## config.mk

```make
export PLATFORM = asap7
export DESIGN_NAME = gb_alu_sub16_seq
export DESIGN_NICKNAME = d
export VERILOG_FILES = /design/src/rtl/gb_alu_sub16_seq.sv
export SDC_FILE = /design/constraint.sdc
export NUM_CORES = 1
export LEC_CHECK = 0
export BUFFER_PORTS_ARGS = -buffer_cell BUFx2_ASAP7_75t_R
export CAP_MARGIN = 20
export CORE_UTILIZATION = 34
export CORNER = TC
export CTS_CLUSTER_SIZE = 25
export DETAILED_ROUTE_END_ITERATION = 10
export HOLD_SLACK_MARGIN = 12.0
export SYNTH_ARGS = -nofsm -noshare
export SYNTH_HDL_FRONTEND = slang
export SYNTH_SLANG_ARGS = --single-unit
export TNS_END_PERCENT = 20
```

## constraint.sdc

```tcl
# times in ps, capacitances in fF
create_clock -name i_clk -period 570 [get_ports i_clk]
set_input_delay 85.5 -clock i_clk [delete_from_list [all_inputs] [get_ports i_clk]]
set_output_delay 85.5 -clock i_clk [all_outputs]
set_load 0.5 [all_outputs]
```

## src/rtl/gb_alu_sub16_seq.sv

```systemverilog
// gb_alu_sub16_seq: sequential 16-bit subtractor (SUB/SBC style).
// A nibble-serial datapath computes i_a - i_b - i_c over four RUN cycles,
// LSB nibble first. It captures the half-borrows from bit 3 (h8) and
// bit 11 (h), and the borrow from bit 15 (c).
// The result registers only change on the RUN->DONE edge.
// Handshake: i_start is a request that is only taken in IDLE or DONE;
// o_busy is high for the four RUN cycles; o_done is a one-cycle pulse
// in DONE, and o_d/o_c/o_h/o_h8/o_z/o_n are valid from that cycle until
// the next o_done.
module gb_alu_sub16_seq (
  input  logic        i_clk,
  input  logic        i_rst,
  input  logic        i_start,
  input  logic [15:0] i_a,
  input  logic [15:0] i_b,
  input  logic        i_c,
  output logic        o_busy,
  output logic        o_done,
  output logic [15:0] o_d,
  output logic        o_c,
  output logic        o_h,
  output logic        o_h8,
  output logic        o_z,
  output logic        o_n,
  output logic [1:0]  o_state
);

  typedef enum logic [1:0] {
    IDLE = 2'd0,
    RUN  = 2'd1,
    DONE = 2'd2
  } state_t;

  state_t      state;
  state_t      state_nxt;
  logic [1:0]  cnt;
  logic [15:0] a_q;
  logic [15:0] b_q;
  logic        brw;
  logic [15:0] d_w;
  logic        h8_w;
  logic        h_w;

  logic [3:0]  a_nib;
  logic [3:0]  b_nib;
  logic [4:0]  sub5;
  logic        nib_brw;
  logic        take_start;
  logic        last_nib;

  // Start is only honoured outside RUN; the last nibble ends the operation.
  assign take_start = i_start && (state != RUN);
  assign last_nib   = (state == RUN) && (cnt == 2'd3);

  // One nibble of the subtraction; bit 4 of the 5-bit result is the borrow.
  always_comb begin
    a_nib   = a_q[{cnt, 2'b00} +: 4];
    b_nib   = b_q[{cnt, 2'b00} +: 4];
    sub5    = {1'b0, a_nib} - {1'b0, b_nib} - {4'b0000, brw};
    nib_brw = sub5[4];
  end

  // State register.
  always_ff @(posedge i_clk) begin
    if (i_rst) begin
      state <= IDLE;
    end else begin
      state <= state_nxt;
    end
  end

  // Next-state logic.
  always_comb begin
    state_nxt = state;
    case (state)
      IDLE: state_nxt = i_start ? RUN : IDLE;
      RUN:  state_nxt = (cnt == 2'd3) ? DONE : RUN;
      DONE: state_nxt = i_start ? RUN : IDLE;
      default: state_nxt = IDLE;
    endcase
  end

  // Working registers: operand latch on start, nibble ripple during RUN.
  always_ff @(posedge i_clk) begin
    if (i_rst) begin
      cnt  <= 2'd0;
      a_q  <= 16'h0000;
      b_q  <= 16'h0000;
      brw  <= 1'b0;
      d_w  <= 16'h0000;
      h8_w <= 1'b0;
      h_w  <= 1'b0;
    end else if (take_start) begin
      cnt  <= 2'd0;
      a_q  <= i_a;
      b_q  <= i_b;
      brw  <= i_c;
      d_w  <= 16'h0000;
      h8_w <= 1'b0;
      h_w  <= 1'b0;
    end else if (state == RUN) begin
      cnt                   <= cnt + 2'd1;
      brw                   <= nib_brw;
      d_w[{cnt, 2'b00} +: 4] <= sub5[3:0];
      if (cnt == 2'd0) h8_w <= nib_brw;
      if (cnt == 2'd2) h_w  <= nib_brw;
    end
  end

  // Result registers: loaded once per operation on the RUN->DONE edge.
  always_ff @(posedge i_clk) begin
    if (i_rst) begin
      o_d  <= 16'h0000;
      o_c  <= 1'b0;
      o_h  <= 1'b0;
      o_h8 <= 1'b0;
      o_z  <= 1'b1;
      o_n  <= 1'b0;
    end else if (last_nib) begin
      o_d  <= {sub5[3:0], d_w[11:0]};
      o_c  <= nib_brw;
      o_h  <= h_w;
      o_h8 <= h8_w;
      o_z  <= ({sub5[3:0], d_w[11:0]} == 16'h0000);
      o_n  <= 1'b1;
    end
  end

  assign o_busy  = (state == RUN);
  assign o_done  = (state == DONE);
  assign o_state = state;

endmodule

```

* Word-level counts from Yosys, hierarchy flattened
Index checks and enable logic that the tools add are counted.
** Storage, ports and cells
- Register bits after elaboration :: 76
- Input port bits :: 36
- Output and inout bits :: 25
** Cells by class
- Add/subtract/negate cells :: 4
- Equal/unequal tests :: 5
- Shift operators :: 4
- Muxes and demuxes :: 6
- Reduce and logical (&&, ||, !) cells :: 10
** Operators by type and width (number)
- $shiftx A16 B5 Y4 :: 2
- $bwmux W16 :: 1
- $logic_not A16 Y1 :: 1
- $shift A4 B6 Y16 const A :: 1
- $shiftx A4 B6 Y16 :: 1
- $eq A2 B2 Y1 const B :: 3
- $neg A4 Y6 :: 1
- $sub A4 B4 Y5 :: 1
- $sub A5 B1 Y5 :: 1
- $logic_not A2 Y1 :: 2
- $pmux W2 S2 :: 1
- $reduce_and A2 Y1 :: 2
- $reduce_or A2 Y1 :: 2
- $mux W1 :: 3
- $add A2 B1 Y2 const B :: 1
- $eq A2 B1 Y1 const B :: 1
- $logic_and A1 B1 Y1 :: 2
- $mux W2 :: 1
- $ne A2 B1 Y1 const B :: 1
- $reduce_bool A2 Y1 :: 1

* Depth between registers and ports, before layout
Gate-level depths: netlist of the first run.
- Word-level depth :: 5
- Depth in mapped cells :: 13
- Gate-level depth less buffers :: 10

* Worst setup path after synthesis of the first run
Ideal clock, no wire load.
- Path kind :: reg-to-reg
- From :: register cnt[0]
- To :: register o_z
- Library setup time :: 19.8 ps
- Arrival time :: 401.6 ps
- Setup slack :: 148.6 ps
- Stages on the path, launching flop included :: 14
- Buffers on the path :: 4
- Period minus slack after synthesis :: 421.4 ps
- Cell sequence :: DFFHQNx1 -> BUFx12f -> BUFx3 -> BUFx2 -> NOR2x1 -> AO21x1 -> AO21x1 -> FAx1 -> INVx1 -> FAx1 -> MAJx2 -> BUFx3 -> XNOR2x2 -> AO31x2
** On the way
- Cells in the longest elaborated chain, start to end :: 4
** Ends and longest elaborated chain
- start: declaration :: line 36 : logic [1:0] cnt;
- start signal: assignment :: line 102 : cnt <= cnt + 2'd1;
- $shiftx A16 B5 Y4 (on tied branches) :: line 57, 58
- $sub A4 B4 Y5 :: line 59 : sub5 = {1'b0, a_nib} - {1'b0, b_nib} - {4'b0000, brw};
- $sub A5 B1 Y5 :: line 59
- $logic_not A16 Y1 :: line 124 : o_z <= ({sub5[3:0], d_w[11:0]} == 16'h0000);
- end signal: assignment :: line 124
- end: declaration :: line 23 : output logic o_z,
Several ways; a longest one is shown, not always the timed one.
A chain may end at the register's enable or synchronous reset.

* Final worst setup path of the first run
- From :: register cnt[1]
- To :: register d_w[11]
** On the way
- Cells in the longest elaborated chain, start to end :: 5
** Ends and longest elaborated chain
- $shiftx A16 B5 Y4 (on tied branches) :: line 57, 58
- $sub A4 B4 Y5 :: line 59
- $sub A5 B1 Y5 :: line 59
- $shiftx A4 B6 Y16 :: line 104 : d_w[{cnt, 2'b00} +: 4] <= sub5[3:0];
- $bwmux W16 * :: line 104
- end signal: indexed assignment :: line 104
- end: declaration :: line 40 : logic [15:0] d_w;
Every way passes the cells marked *; elsewhere a longest branch is shown, timed or not.

==> results of run 1 <==
[registers in the layout, indices dropped and copies added (netlist names)]
signal / flops
o_c: 1
b_q: 16
h8_w: 1
a_q: 16
brw: 1
cnt: 2
o_n: 1
h_w: 1
o_h: 1
o_state: 2
o_z: 1
o_h8: 1
d_w: 12
o_d: 16
[power groups by stage]
stage	clock (mW)	combinational, mW	sequential [mW]
2_1_floorplan	0	0.0582	0.169
3_3_place_gp	0	0.0646	0.170
3_5_place_dp	0	0.0650	0.170
4_1_cts	0.128	0.0652	0.163
5_1_grt	0.134	0.0686	0.164
6_report	0.127	0.0650	0.163
[placed cells by master, fill, tap and decap left out]
| cell | count |
|---|---|
| AND2x2 | 8 |
| AND3x1 | 4 |
| AND4x1 | 4 |
| AND5x1 | 3 |
| AO211x2 | 2 |
| AO21x1 | 26 |
| AO31x2 | 1 |
| AOI211x1 | 2 |
| AOI21x1 | 1 |
| AOI221x1 | 3 |
| BUFx2 | 60 |
| BUFx24 | 2 |
| BUFx3 | 5 |
| BUFx4 | 9 |
| BUFx4f | 1 |
| DFFHQNx1 | 72 |
| FAx1 | 2 |
| INVx1 | 41 |
| INVx2 | 2 |
| INVx3 | 2 |
| INVx4 | 1 |
| INVx5 | 2 |
| MAJx2 | 1 |
| NAND2x1 | 58 |
| NAND2x2 | 2 |
| NAND3x1 | 1 |
| NOR2x1 | 8 |
| NOR3x1 | 6 |
| OA211x2 | 68 |
| OA21x2 | 5 |
| OAI21x1 | 1 |
| OR2x2 | 4 |
| OR3x1 | 4 |
| XNOR2x2 | 3 |
| XOR2x2 | 1 |
[cell type report]
class	count	area [sq um]	area share, %
clock buffer	12	1.91	3.40
sequential	72	21.0	37.4
inverter	44	2.00	3.56
multi-input combinational	218	23.5	41.9
timing repair buffer	65	4.81	8.57
clock inverter	4	0.350	0.624
tap	88	2.57	4.57
[worst register-to-register path, stage delays in order (launching register included)]
cell      delay [ps]
DFFHQNx1         112
INVx4             29
OA211x2           46
AO21x1            28
FAx1              25
INVx1             17
FAx1              30
MAJx2             55
AND5x1            52
NOR3x1            14
[cells by family after synthesis]
kind of cell / Yosys count
adder cells (fa/ha/maj): 3
AND/OR/NAND/NOR: 102
AO/OA/AOI/OAI: 109
flip-flops: 72
buffers and inverters: 71
XOR/XNOR: 4
[worst max path at each step]
stage                     slack (ps)                   end  depth (start not counted)                 from
after global routing             140  d_w[11]$_SDFFE_PP0P_                          9  cnt[1]$_SDFFE_PP0P_
final                            157  d_w[11]$_SDFFE_PP0P_                          9  cnt[1]$_SDFFE_PP0P_
after floorplan                  149      o_z$_SDFFE_PP1P_                         13  cnt[0]$_SDFFE_PP0P_
after detailed placement         157  o_d[14]$_SDFFE_PP0P_                          9  cnt[1]$_SDFFE_PP0P_
after CTS                        157   d_w[3]$_SDFFE_PP0P_                          9  cnt[1]$_SDFFE_PP0P_
after global placement           159  o_d[14]$_SDFFE_PP0P_                          9  cnt[1]$_SDFFE_PP0P_
[routing by layer]
metal / GRT usage, % / share of wire, % / up-vias
M7: 0 / 0 / -
M6: 0 / 0 / 0
M5: 2.13 / 4.0 / 0
M4: 2.84 / 7.5 / 35
M3: 10.7 / 45 / 135
M2: 14.0 / 43 / 1730
M1: - / - / 1330
==> results.sh, run 1 <==
export IMPL_outcome="complete, no violations"
export IMPL_first_iter_violations=101
export IMPL_drt_pass1_iterations=3
export IMPL_slew_viol_final=0
export IMPL_final_setup_skew_ps=4.29
export IMPL_wl_per_cell_microns=1.81
export IMPL_ant_nets=0
export IMPL_min_from="i_rst"
export IMPL_cts_buffers=9
export IMPL_worst_setup_path_type="register to register"
export IMPL_hold_buffers=0
export IMPL_finalHoldViolCount=0
export IMPL_dr_wl_m4_microns=68
export IMPL_power_leakage_nw=49.2
export IMPL_synth_nets=399
export IMPL_numPortBuffers=60
export IMPL_ys_top_cells_by_count="DFFHQNx1, OA211x2, NAND2x1"
export IMPL_cts_sinks=72
export IMPL_viasPerCell=6.42
export IMPL_placed_cells=487
export IMPL_diodes=0
export IMPL_syn_area_sq_um=48.8
export IMPL_cts_root_buf="BUFx4"
export IMPL_critical_path_cell_chain="INVx4, OA211x2, AO21x1, FAx1, INVx1, FAx1, MAJx2, AND5x1, NOR3x1"
export IMPL_setup_viol=0
export IMPL_drc_errors=0
export IMPL_ys_seq_elements=72
export IMPL_final_cells=503
export IMPL_cts_setup_buffers=0
export IMPL_die_h_microns=14.0
export IMPL_power_mw=0.355
export IMPL_critPathCaptureType="register"
export IMPL_cp_required_ps=629
export IMPL_track_usage_pct=6.05
export IMPL_switchingPower_mw=0.0964
export IMPL_yosysWarnings=1
export IMPL_initial_core_util_pct=34.4
export IMPL_fin_ws_ps=157
export IMPL_p_int_mw=0.259
export IMPL_power_density_nw_per_um2=6330
export IMPL_arrival_ps=472
export IMPL_synth_simple_area_share_pct=19.9
export IMPL_synth_xor_area_share_pct=1.31
export IMPL_synth_seq_area_share_pct=43.0
export IMPL_die_area_sq_um=195
export IMPL_switching_share_pct=27.1
export IMPL_syn_avg_cell_area_sq_um=0.135
export IMPL_cts_tree="built"
export IMPL_n_fill_cell=721
export IMPL_grt_first_pass_wirelength_mm=1.49
export IMPL_nNetsFinal=448
export IMPL_hold_end="brw$_SDFFE_PP0P_"
export IMPL_whs_ps=40.0
export IMPL_insertion_delay_ps=64
export IMPL_drt_wl_total_microns=911
export IMPL_cts_repair_resized=0
export IMPL_period_share_pct=72.4
export IMPL_yosys_cell_types_count=33
export IMPL_placementRows=44
export IMPL_overflow=0
export IMPL_synth_top_area_share_pct=43.0
export IMPL_grt_pass1_vias=3044
export IMPL_wl_m3_microns=414
export IMPL_hp_class="input pin to register"
export IMPL_final_min_clock_period_ps=413
export IMPL_netlist_instances=361
export IMPL_area_delta_synth_final_pct=15.0
export IMPL_core_sq_um=142
export IMPL_p_seq_share_pct=46.0
export IMPL_placed_area_sq_um=53.9
export IMPL_drv_cap=0
export IMPL_drive_gt1_share_pct=43.1
export IMPL_cpMaxStageDelayCell="DFFHQNx1"
export IMPL_crit_top_cell="FAx1"
export IMPL_cp_max_fo=18
export IMPL_fin_util_pct=39.6
export IMPL_ir_worst_vdd_uv=2510
export IMPL_critPathBufInv=2
export IMPL_worst_pin_slew_ps=183
export IMPL_cp_top_family="flip-flops"
export IMPL_reg2reg_depth=9
export IMPL_r2r_end="d_w[11]$_SDFFE_PP0P_"
export IMPL_dp_hpwl_microns=664
export IMPL_synth_area_leader_cell="DFFHQNx1"
export IMPL_ys_flop_type="DFFHQNx1"
export IMPL_pre_cts_ws_ps=157
export IMPL_gp_congestion=0.535
export IMPL_fmax_mhz=2420
export IMPL_async_reset_ff_share_pct=0
export IMPL_via_count=3230
export IMPL_max_slew_margin_pct=42.8
export IMPL_dieWidth_microns=14.0
export IMPL_num_io_pins=61
export IMPL_final_area_sq_um=56.1
export IMPL_p_comb_share_pct=18.3
export IMPL_rrSetupSlack_ps=157
export IMPL_holdPathStages=2
export IMPL_tns_ps=0
export IMPL_wl_m2_microns=391
export IMPL_path_clk_slew_ps=24
export IMPL_rsz0062_at_grt="no"
export IMPL_critPathMaxStageDelay_ps=112
export IMPL_clockBufferDepth=2
export IMPL_synth_adder_area_share_pct=1.11
export IMPL_p_clk_share_pct=35.7
export IMPL_synth_comb_area_leader="compound AO/OA/AOI/OAI gates"
export IMPL_grt_max_degree=50
export IMPL_reg2reg_from="cnt[1]$_SDFFE_PP0P_"
export IMPL_synth_compound_area_share_pct=25.8
export IMPL_cts_max_level=3
export IMPL_synth_most_common_cell="DFFHQNx1"
export IMPL_cp_start_kind="register"
export IMPL_synthTopCellsByArea="DFFHQNx1, OA211x2, NAND2x1"
Power figures use the tool's default switching activity.
==> run 2, diff against run 1 <==
- clock period: 570 -> 340 ps (I/O delays scaled with it)
==> run 2 against run 1 <==
Compared with the run above: the run now ends with setup timing unresolved; largest cell class unchanged; sequential share of layout area shrank 1.9 points; critical path depth grew 1; first-iteration DRC count shrank 9.9%; largest power group unchanged; critical path type unchanged.
==> results.sh, run 2 (synthesis gave the netlist of run 1 again) <==
export IMPL_outcome="finished, violations left"
export IMPL_final_setup_skew_ps=4.26
export IMPL_wl_m3_microns=459
export IMPL_dieWidth_microns=14.0
export IMPL_hp_class="input pin to register"
export IMPL_die_area_sq_um=195
export IMPL_diodes=0
export IMPL_crit_path_end="o_z$_SDFFE_PP1P_"
export IMPL_cts_root_buf="BUFx4"
export IMPL_path_clk_slew_ps=23
export IMPL_cpMaxStageDelayCell="DFFHQNx2"
export IMPL_drive_gt1_share_pct=47.6
export IMPL_die_h_microns=14.0
export IMPL_placed_area_sq_um=54.9
export IMPL_dr_wl_m4_microns=71
export IMPL_final_area_sq_um=59.2
export IMPL_clockBufferDepth=2
export IMPL_ant_nets=0
export IMPL_grt_max_degree=48
export IMPL_power_density_nw_per_um2=10300
export IMPL_fmax_mhz=2820
export IMPL_wl_per_cell_microns=1.81
export IMPL_largest_registers="a_q: 16 flops, b_q: 16 flops, o_d: 16 flops"
export IMPL_insertion_delay_ps=64
export IMPL_period_share_pct=104
export IMPL_placementRows=44
export IMPL_drc_errors=0
export IMPL_gp_congestion=0.522
export IMPL_track_usage_pct=6.32
export IMPL_ir_worst_vdd_uv=2920
export IMPL_max_slew_margin_pct=71.7
export IMPL_reg2reg_depth=10
export IMPL_finalHoldViolCount=0
export IMPL_final_common_cell="BUFx2"
export IMPL_reg2reg_from="cnt[0]$_SDFFE_PP0P_"
export IMPL_crit_top_cell="AND4x1"
export IMPL_dp_hpwl_microns=695
export IMPL_final_min_clock_period_ps=354
export IMPL_setup_viol=13
export IMPL_cp_start_kind="register"
export IMPL_seqCellArea_sq_um=21.0
export IMPL_initial_core_util_pct=34.4
export IMPL_slew_viol_final=0
export IMPL_rrSetupSlack_ps=-14
export IMPL_nNetsFinal=476
export IMPL_cp_max_fo=5
export IMPL_wl_m2_microns=391
export IMPL_arrival_ps=407
export IMPL_cts_tree="built"
export IMPL_via_count=3368
export IMPL_drv_cap=0
export IMPL_cp_required_ps=393
export IMPL_core_sq_um=142
export IMPL_area_delta_synth_final_pct=21.3
export IMPL_overflow=0
export IMPL_fin_ws_ps=-14.1
export IMPL_cp_startpoint="cnt[0]$_SDFFE_PP0P_"
export IMPL_num_io_pins=61
export IMPL_critical_path_cell_chain="BUFx6f, NAND2x1, OA211x2, INVx1, OA21x2, FAx1, AND4x1, AND4x1, AND3x1, AO31x2"
export IMPL_critPathCaptureType="register"
export IMPL_power_leakage_nw=53.6
export IMPL_power_mw=0.612
export IMPL_multi_input_area_sq_um=23.9
export IMPL_viasPerCell=6.34
export IMPL_numPortBuffers=60
export IMPL_rsz0062_at_grt="yes"
export IMPL_cts_sinks=72
export IMPL_drt_wl_total_microns=960
export IMPL_n_fill_cell=686
export IMPL_cts_max_level=3
export IMPL_worst_setup_path_type="register to register"
export IMPL_mostFrequentLayoutCells="BUFx2, DFFHQNx1, OA211x2"
export IMPL_grt_first_pass_wirelength_mm=1.55
export IMPL_critPathMaxStageDelay_ps=64
export IMPL_grt_pass1_vias=3136
export IMPL_r2r_end="o_z$_SDFFE_PP1P_"
export IMPL_drt_pass1_iterations=2
export IMPL_first_iter_violations=91
export IMPL_worst_pin_slew_ps=90.4
export IMPL_cts_buffers=9
export IMPL_violations="setup timing"
[run 2: cell types whose count changed in the layout (fill, tap and decap cells not counted), sizes merged]
| cell | before | now |
|---|---|---|
| BUF | 77 | 107 |
| INV | 48 | 46 |
[run 2: layer usage]
layer	GRT usage, %	part of all wire, %	vias up
M3	12.0	48	144
M4	2.86	7.4	41
M1	-	-	1385
M5	2.45	4.0	0
M7	0	0	-
M2	13.6	41	1798
M6	0	0	0
[run 2: timing repair]
item	CTS	global route
setup buffers	5	0
setup endpoints to repair	16	17
gates resized for setup	11	1
pin swaps	6	1
hold buffers	1	12
endpoints found under the hold margin	2	12
[run 2: metrics by stage]
stage,hold WS [ps],setup slack [ps],utilization [%],setup TNS [ps],instances
floorplan,46.7,-50.1,-,-656,361
global placement,53.4,-21.7,38.7,-198,497
detailed placement,53.9,-26.1,38.7,-263,497
CTS,14.2,-16.2,41.1,-134,519
global route,12.1,-23.4,41.8,-262,531
finish,16.9,-14.1,41.8,-129,531
[run 2: area by class of cell]
| class | count | share of cell area, % |
|---|---|---|
| multi-input cells | 218 | 40.3 |
| inverters | 44 | 3.40 |
| repair buffers | 93 | 12.7 |
| clock buffers | 14 | 3.52 |
| well taps | 88 | 4.33 |
| flip-flops and latches | 72 | 35.5 |
| clock inverters | 2 | 0.246 |
[run 2: critical path, delay by kind of cell (launching register included)]
family	cells	cell delay, ps
AOI/OAI and AO/OA	3	81
DFF	1	64
buffers and inverters	2	32
adders and majority gates	1	60
and+or+nand+nor	4	105
[run 2: where the power goes]
group          switching [mW]  internal [mW]
clock                  0.0894          0.121
combinational          0.0626         0.0646
sequential            0.00898          0.265
total                   0.161          0.451
[run 2: worst min path at each step]
stage	startpoint	endpoint	slack (ps)	depth (start not counted)
2_1_floorplan	i_rst	brw$_SDFFE_PP0P_	47	1
3_5_place_dp	o_d[13]$_SDFFE_PP0P_	o_d[13]$_SDFFE_PP0P_	54	1
5_1_grt	i_a[8]	a_q[8]$_SDFFE_PP0P_	12	2
4_1_cts	i_a[11]	a_q[11]$_SDFFE_PP0P_	14	2
6_report	i_a[12]	a_q[12]$_SDFFE_PP0P_	17	2
3_3_place_gp	o_d[13]$_SDFFE_PP0P_	o_d[13]$_SDFFE_PP0P_	53	1
==> run 3, diff against run 2 <==
- ABC_AREA: not set -> 1
- TNS_END_PERCENT: 20 -> not set
==> run 3 against run 2 <==
Compared with the run above: the flow still finishes with violations (setup timing); flip-flop and latch count is the same; largest cell class unchanged; global-route usage is 0.072 points lower; first-iteration DRC count fell by 30%.
==> results.sh, run 3 <==
export IMPL_outcome="finished, violations left"
export IMPL_violations="setup timing"
export IMPL_critPathBufInv=3
export IMPL_insertion_delay_ps=64
export IMPL_synth_seq_area_share_pct=41.5
export IMPL_diodes=0
export IMPL_power_density_nw_per_um2=9600
export IMPL_clockBufferDepth=2
export IMPL_drt_pass1_iterations=3
export IMPL_reg2reg_from="cnt[0]$_SDFFE_PP0P_"
export IMPL_power_leakage_nw=55.5
export IMPL_synth_area_leader_cell="DFFHQNx1"
export IMPL_via_count=3433
export IMPL_wl_per_cell_microns=1.68
export IMPL_overflow=0
export IMPL_synth_most_common_cell="DFFHQNx1"
export IMPL_ys_top_cells_by_count="DFFHQNx1, INVx1, OA21x2"
export IMPL_yosysWarnings=1
export IMPL_tns_ps=-156
export IMPL_dp_hpwl_microns=748
export IMPL_final_area_sq_um=61.5
export IMPL_final_setup_skew_ps=4.53
export IMPL_core_sq_um=144
export IMPL_ys_seq_elements=72
export IMPL_cp_startpoint="cnt[0]$_SDFFE_PP0P_"
export IMPL_worst_pin_slew_ps=97.2
export IMPL_largest_registers="a_q: 16 flops, b_q: 16 flops, o_d: 16 flops"
export IMPL_power_mw=0.591
export IMPL_path_clk_slew_ps=24
export IMPL_nNetsFinal=523
export IMPL_cts_max_level=3
export IMPL_fin_ws_ps=-16.8
export IMPL_final_min_clock_period_ps=357
export IMPL_syn_avg_cell_area_sq_um=0.132
export IMPL_ant_nets=0
export IMPL_die_area_sq_um=201
export IMPL_ir_worst_vdd_uv=2800
export IMPL_async_reset_ff_share_pct=0
export IMPL_crit_top_cell="FAx1"
export IMPL_numPortBuffers=60
export IMPL_cts_tree="built"
export IMPL_grt_pass1_vias=3347
export IMPL_drc_errors=0
export IMPL_synth_nets=422
export IMPL_synth_simple_area_share_pct=14.8
export IMPL_synth_adder_area_share_pct=1.07
export IMPL_fmax_mhz=2800
export IMPL_cpMaxStageDelayCell="DFFHQNx1"
export IMPL_ys_flop_type="DFFHQNx1"
export IMPL_synth_compound_area_share_pct=30.8
export IMPL_rsz0062_at_grt="yes"
export IMPL_setup_viol=12
export IMPL_slew_viol_final=0
export IMPL_critical_path_cell_chain="BUFx6f, AND2x4, INVx3, OAI22x1, AO221x1, FAx1, INVx1, FAx1, AND3x1, NAND2x1, NOR3x1, NAND3x1, OAI21x1"
export IMPL_drive_gt1_share_pct=43.1
export IMPL_placed_area_sq_um=57.7
export IMPL_first_iter_violations=64
export IMPL_cp_top_family="simple AND/OR/NAND/NOR gates"
export IMPL_viasPerCell=5.94
export IMPL_min_from="i_b[13]"
export IMPL_netlist_instances=384
export IMPL_max_slew_margin_pct=69.6
export IMPL_drt_wl_total_microns=970
export IMPL_die_h_microns=14.2
export IMPL_drv_cap=0
export IMPL_area_delta_synth_final_pct=21.7
export IMPL_synth_top_area_share_pct=41.5
export IMPL_hp_class="input pin to register"
export IMPL_initial_core_util_pct=35.0
export IMPL_gp_congestion=0.552
export IMPL_period_share_pct=105
export IMPL_critPathCaptureType="register"
export IMPL_cts_root_buf="BUFx4"
export IMPL_cp_required_ps=392
export IMPL_synth_xor_area_share_pct=1.30
export IMPL_grt_max_degree=26
export IMPL_track_usage_pct=6.24
export IMPL_synth_comb_area_leader="compound AO/OA/AOI/OAI gates"
export IMPL_fin_util_pct=42.6
export IMPL_final_common_cell="BUFx2"
export IMPL_placementRows=44
export IMPL_cts_buffers=9
export IMPL_finalHoldViolCount=0
export IMPL_yosys_cell_types_count=37
export IMPL_syn_area_sq_um=50.6
export IMPL_cp_start_kind="register"
export IMPL_arrival_ps=409
export IMPL_worst_setup_path_type="register to register"
export IMPL_cp_max_fo=5
export IMPL_synthTopCellsByArea="DFFHQNx1, AOI21x1, OA21x2"
export IMPL_grt_first_pass_wirelength_mm=1.55
export IMPL_cts_sinks=72
export IMPL_dieWidth_microns=14.2
export IMPL_critPathMaxStageDelay_ps=59
export IMPL_num_io_pins=61
export IMPL_mostFrequentLayoutCells="BUFx2, DFFHQNx1, INVx1"
==> run 3: final timing paths <==
check | end | depth (start not counted) | slack, ps
worst max-delay path | o_z$_SDFFE_PP1P_ | 13 | -17
worst min-delay path | b_q[13]$_SDFFE_PP0P_ | 2 | 17
worst max register to register | o_z$_SDFFE_PP1P_ | 13 | -17
worst min register to register | o_d[0]$_SDFFE_PP0P_ | 1 | 52
==> run 3: kinds of logic (layout without fill, tap and decap cells) <==
family,Yosys count,in the layout
AO/OA/AOI/OAI,146,146
XOR/XNOR,4,4
adder cells (fa/ha/maj),3,3
buffers and inverters,83,189
flip-flops,72,72
AND/OR/NAND/NOR,76,76
==> run 3: worst register-to-register path, stage by stage, from the launching register on <==
cell and delay (ps):
DFFHQNx1 59, BUFx6f 29, AND2x4 23, INVx3 8, OAI22x1 10, AO221x1 36, FAx1 22, INVx1 19
FAx1 53, AND3x1 34, NAND2x1 12, NOR3x1 17, NAND3x1 12, OAI21x1 13
==> run 3: per-stage QoR <==
step / hold slack, ps / std cells / worst slack [ps]
2_1_floorplan: 51.4 / 384 / -75.0
6_report: 16.7 / 578 / -16.8
3_3_place_gp: 52.6 / 537 / -17.9
3_5_place_dp: 53.1 / 537 / -23.6
4_1_cts: 14.7 / 574 / -18.1
5_1_grt: 12.5 / 578 / -31.7
==> run 3: timing repair <==
item                                    4_1_cts  5_1_grt
endpoints found under the setup margin       15       16
setup buffers                                 3        2
resized for setup                             2        0
pin swaps                                     4        1
hold endpoints to repair                     19        3
hold buffers                                 19        3
==> run 3: report_power, final <==
part | internal [mW] | switching, mW | total, mW
sequential | 0.265 | 0.00856 | 0.273
clock | 0.0944 | 0.0903 | 0.185
combinational | 0.0647 | 0.0681 | 0.133
total | 0.424 | 0.167 | 0.591
==> run 3: per-layer routing <==
metal	routed length (microns)	track usage (%)	up-vias
M1	-	-	1454
M2	398	13.7	1814
M7	0	0	-
M3	463	11.9	121
M4	73	2.71	44
M5	35	2.20	0
M6	0	0	0
==> run 3: area by class of cell <==
class	instances	area, sq um
Clock buffer	13	1.66
Clock inverter	3	0.248
Fill cell	762	82.8
Inverter	62	2.95
Multi-Input combinational cell	229	24.5
Sequential cell	72	21.0
Tap cell	88	2.57
Timing Repair Buffer	111	8.63
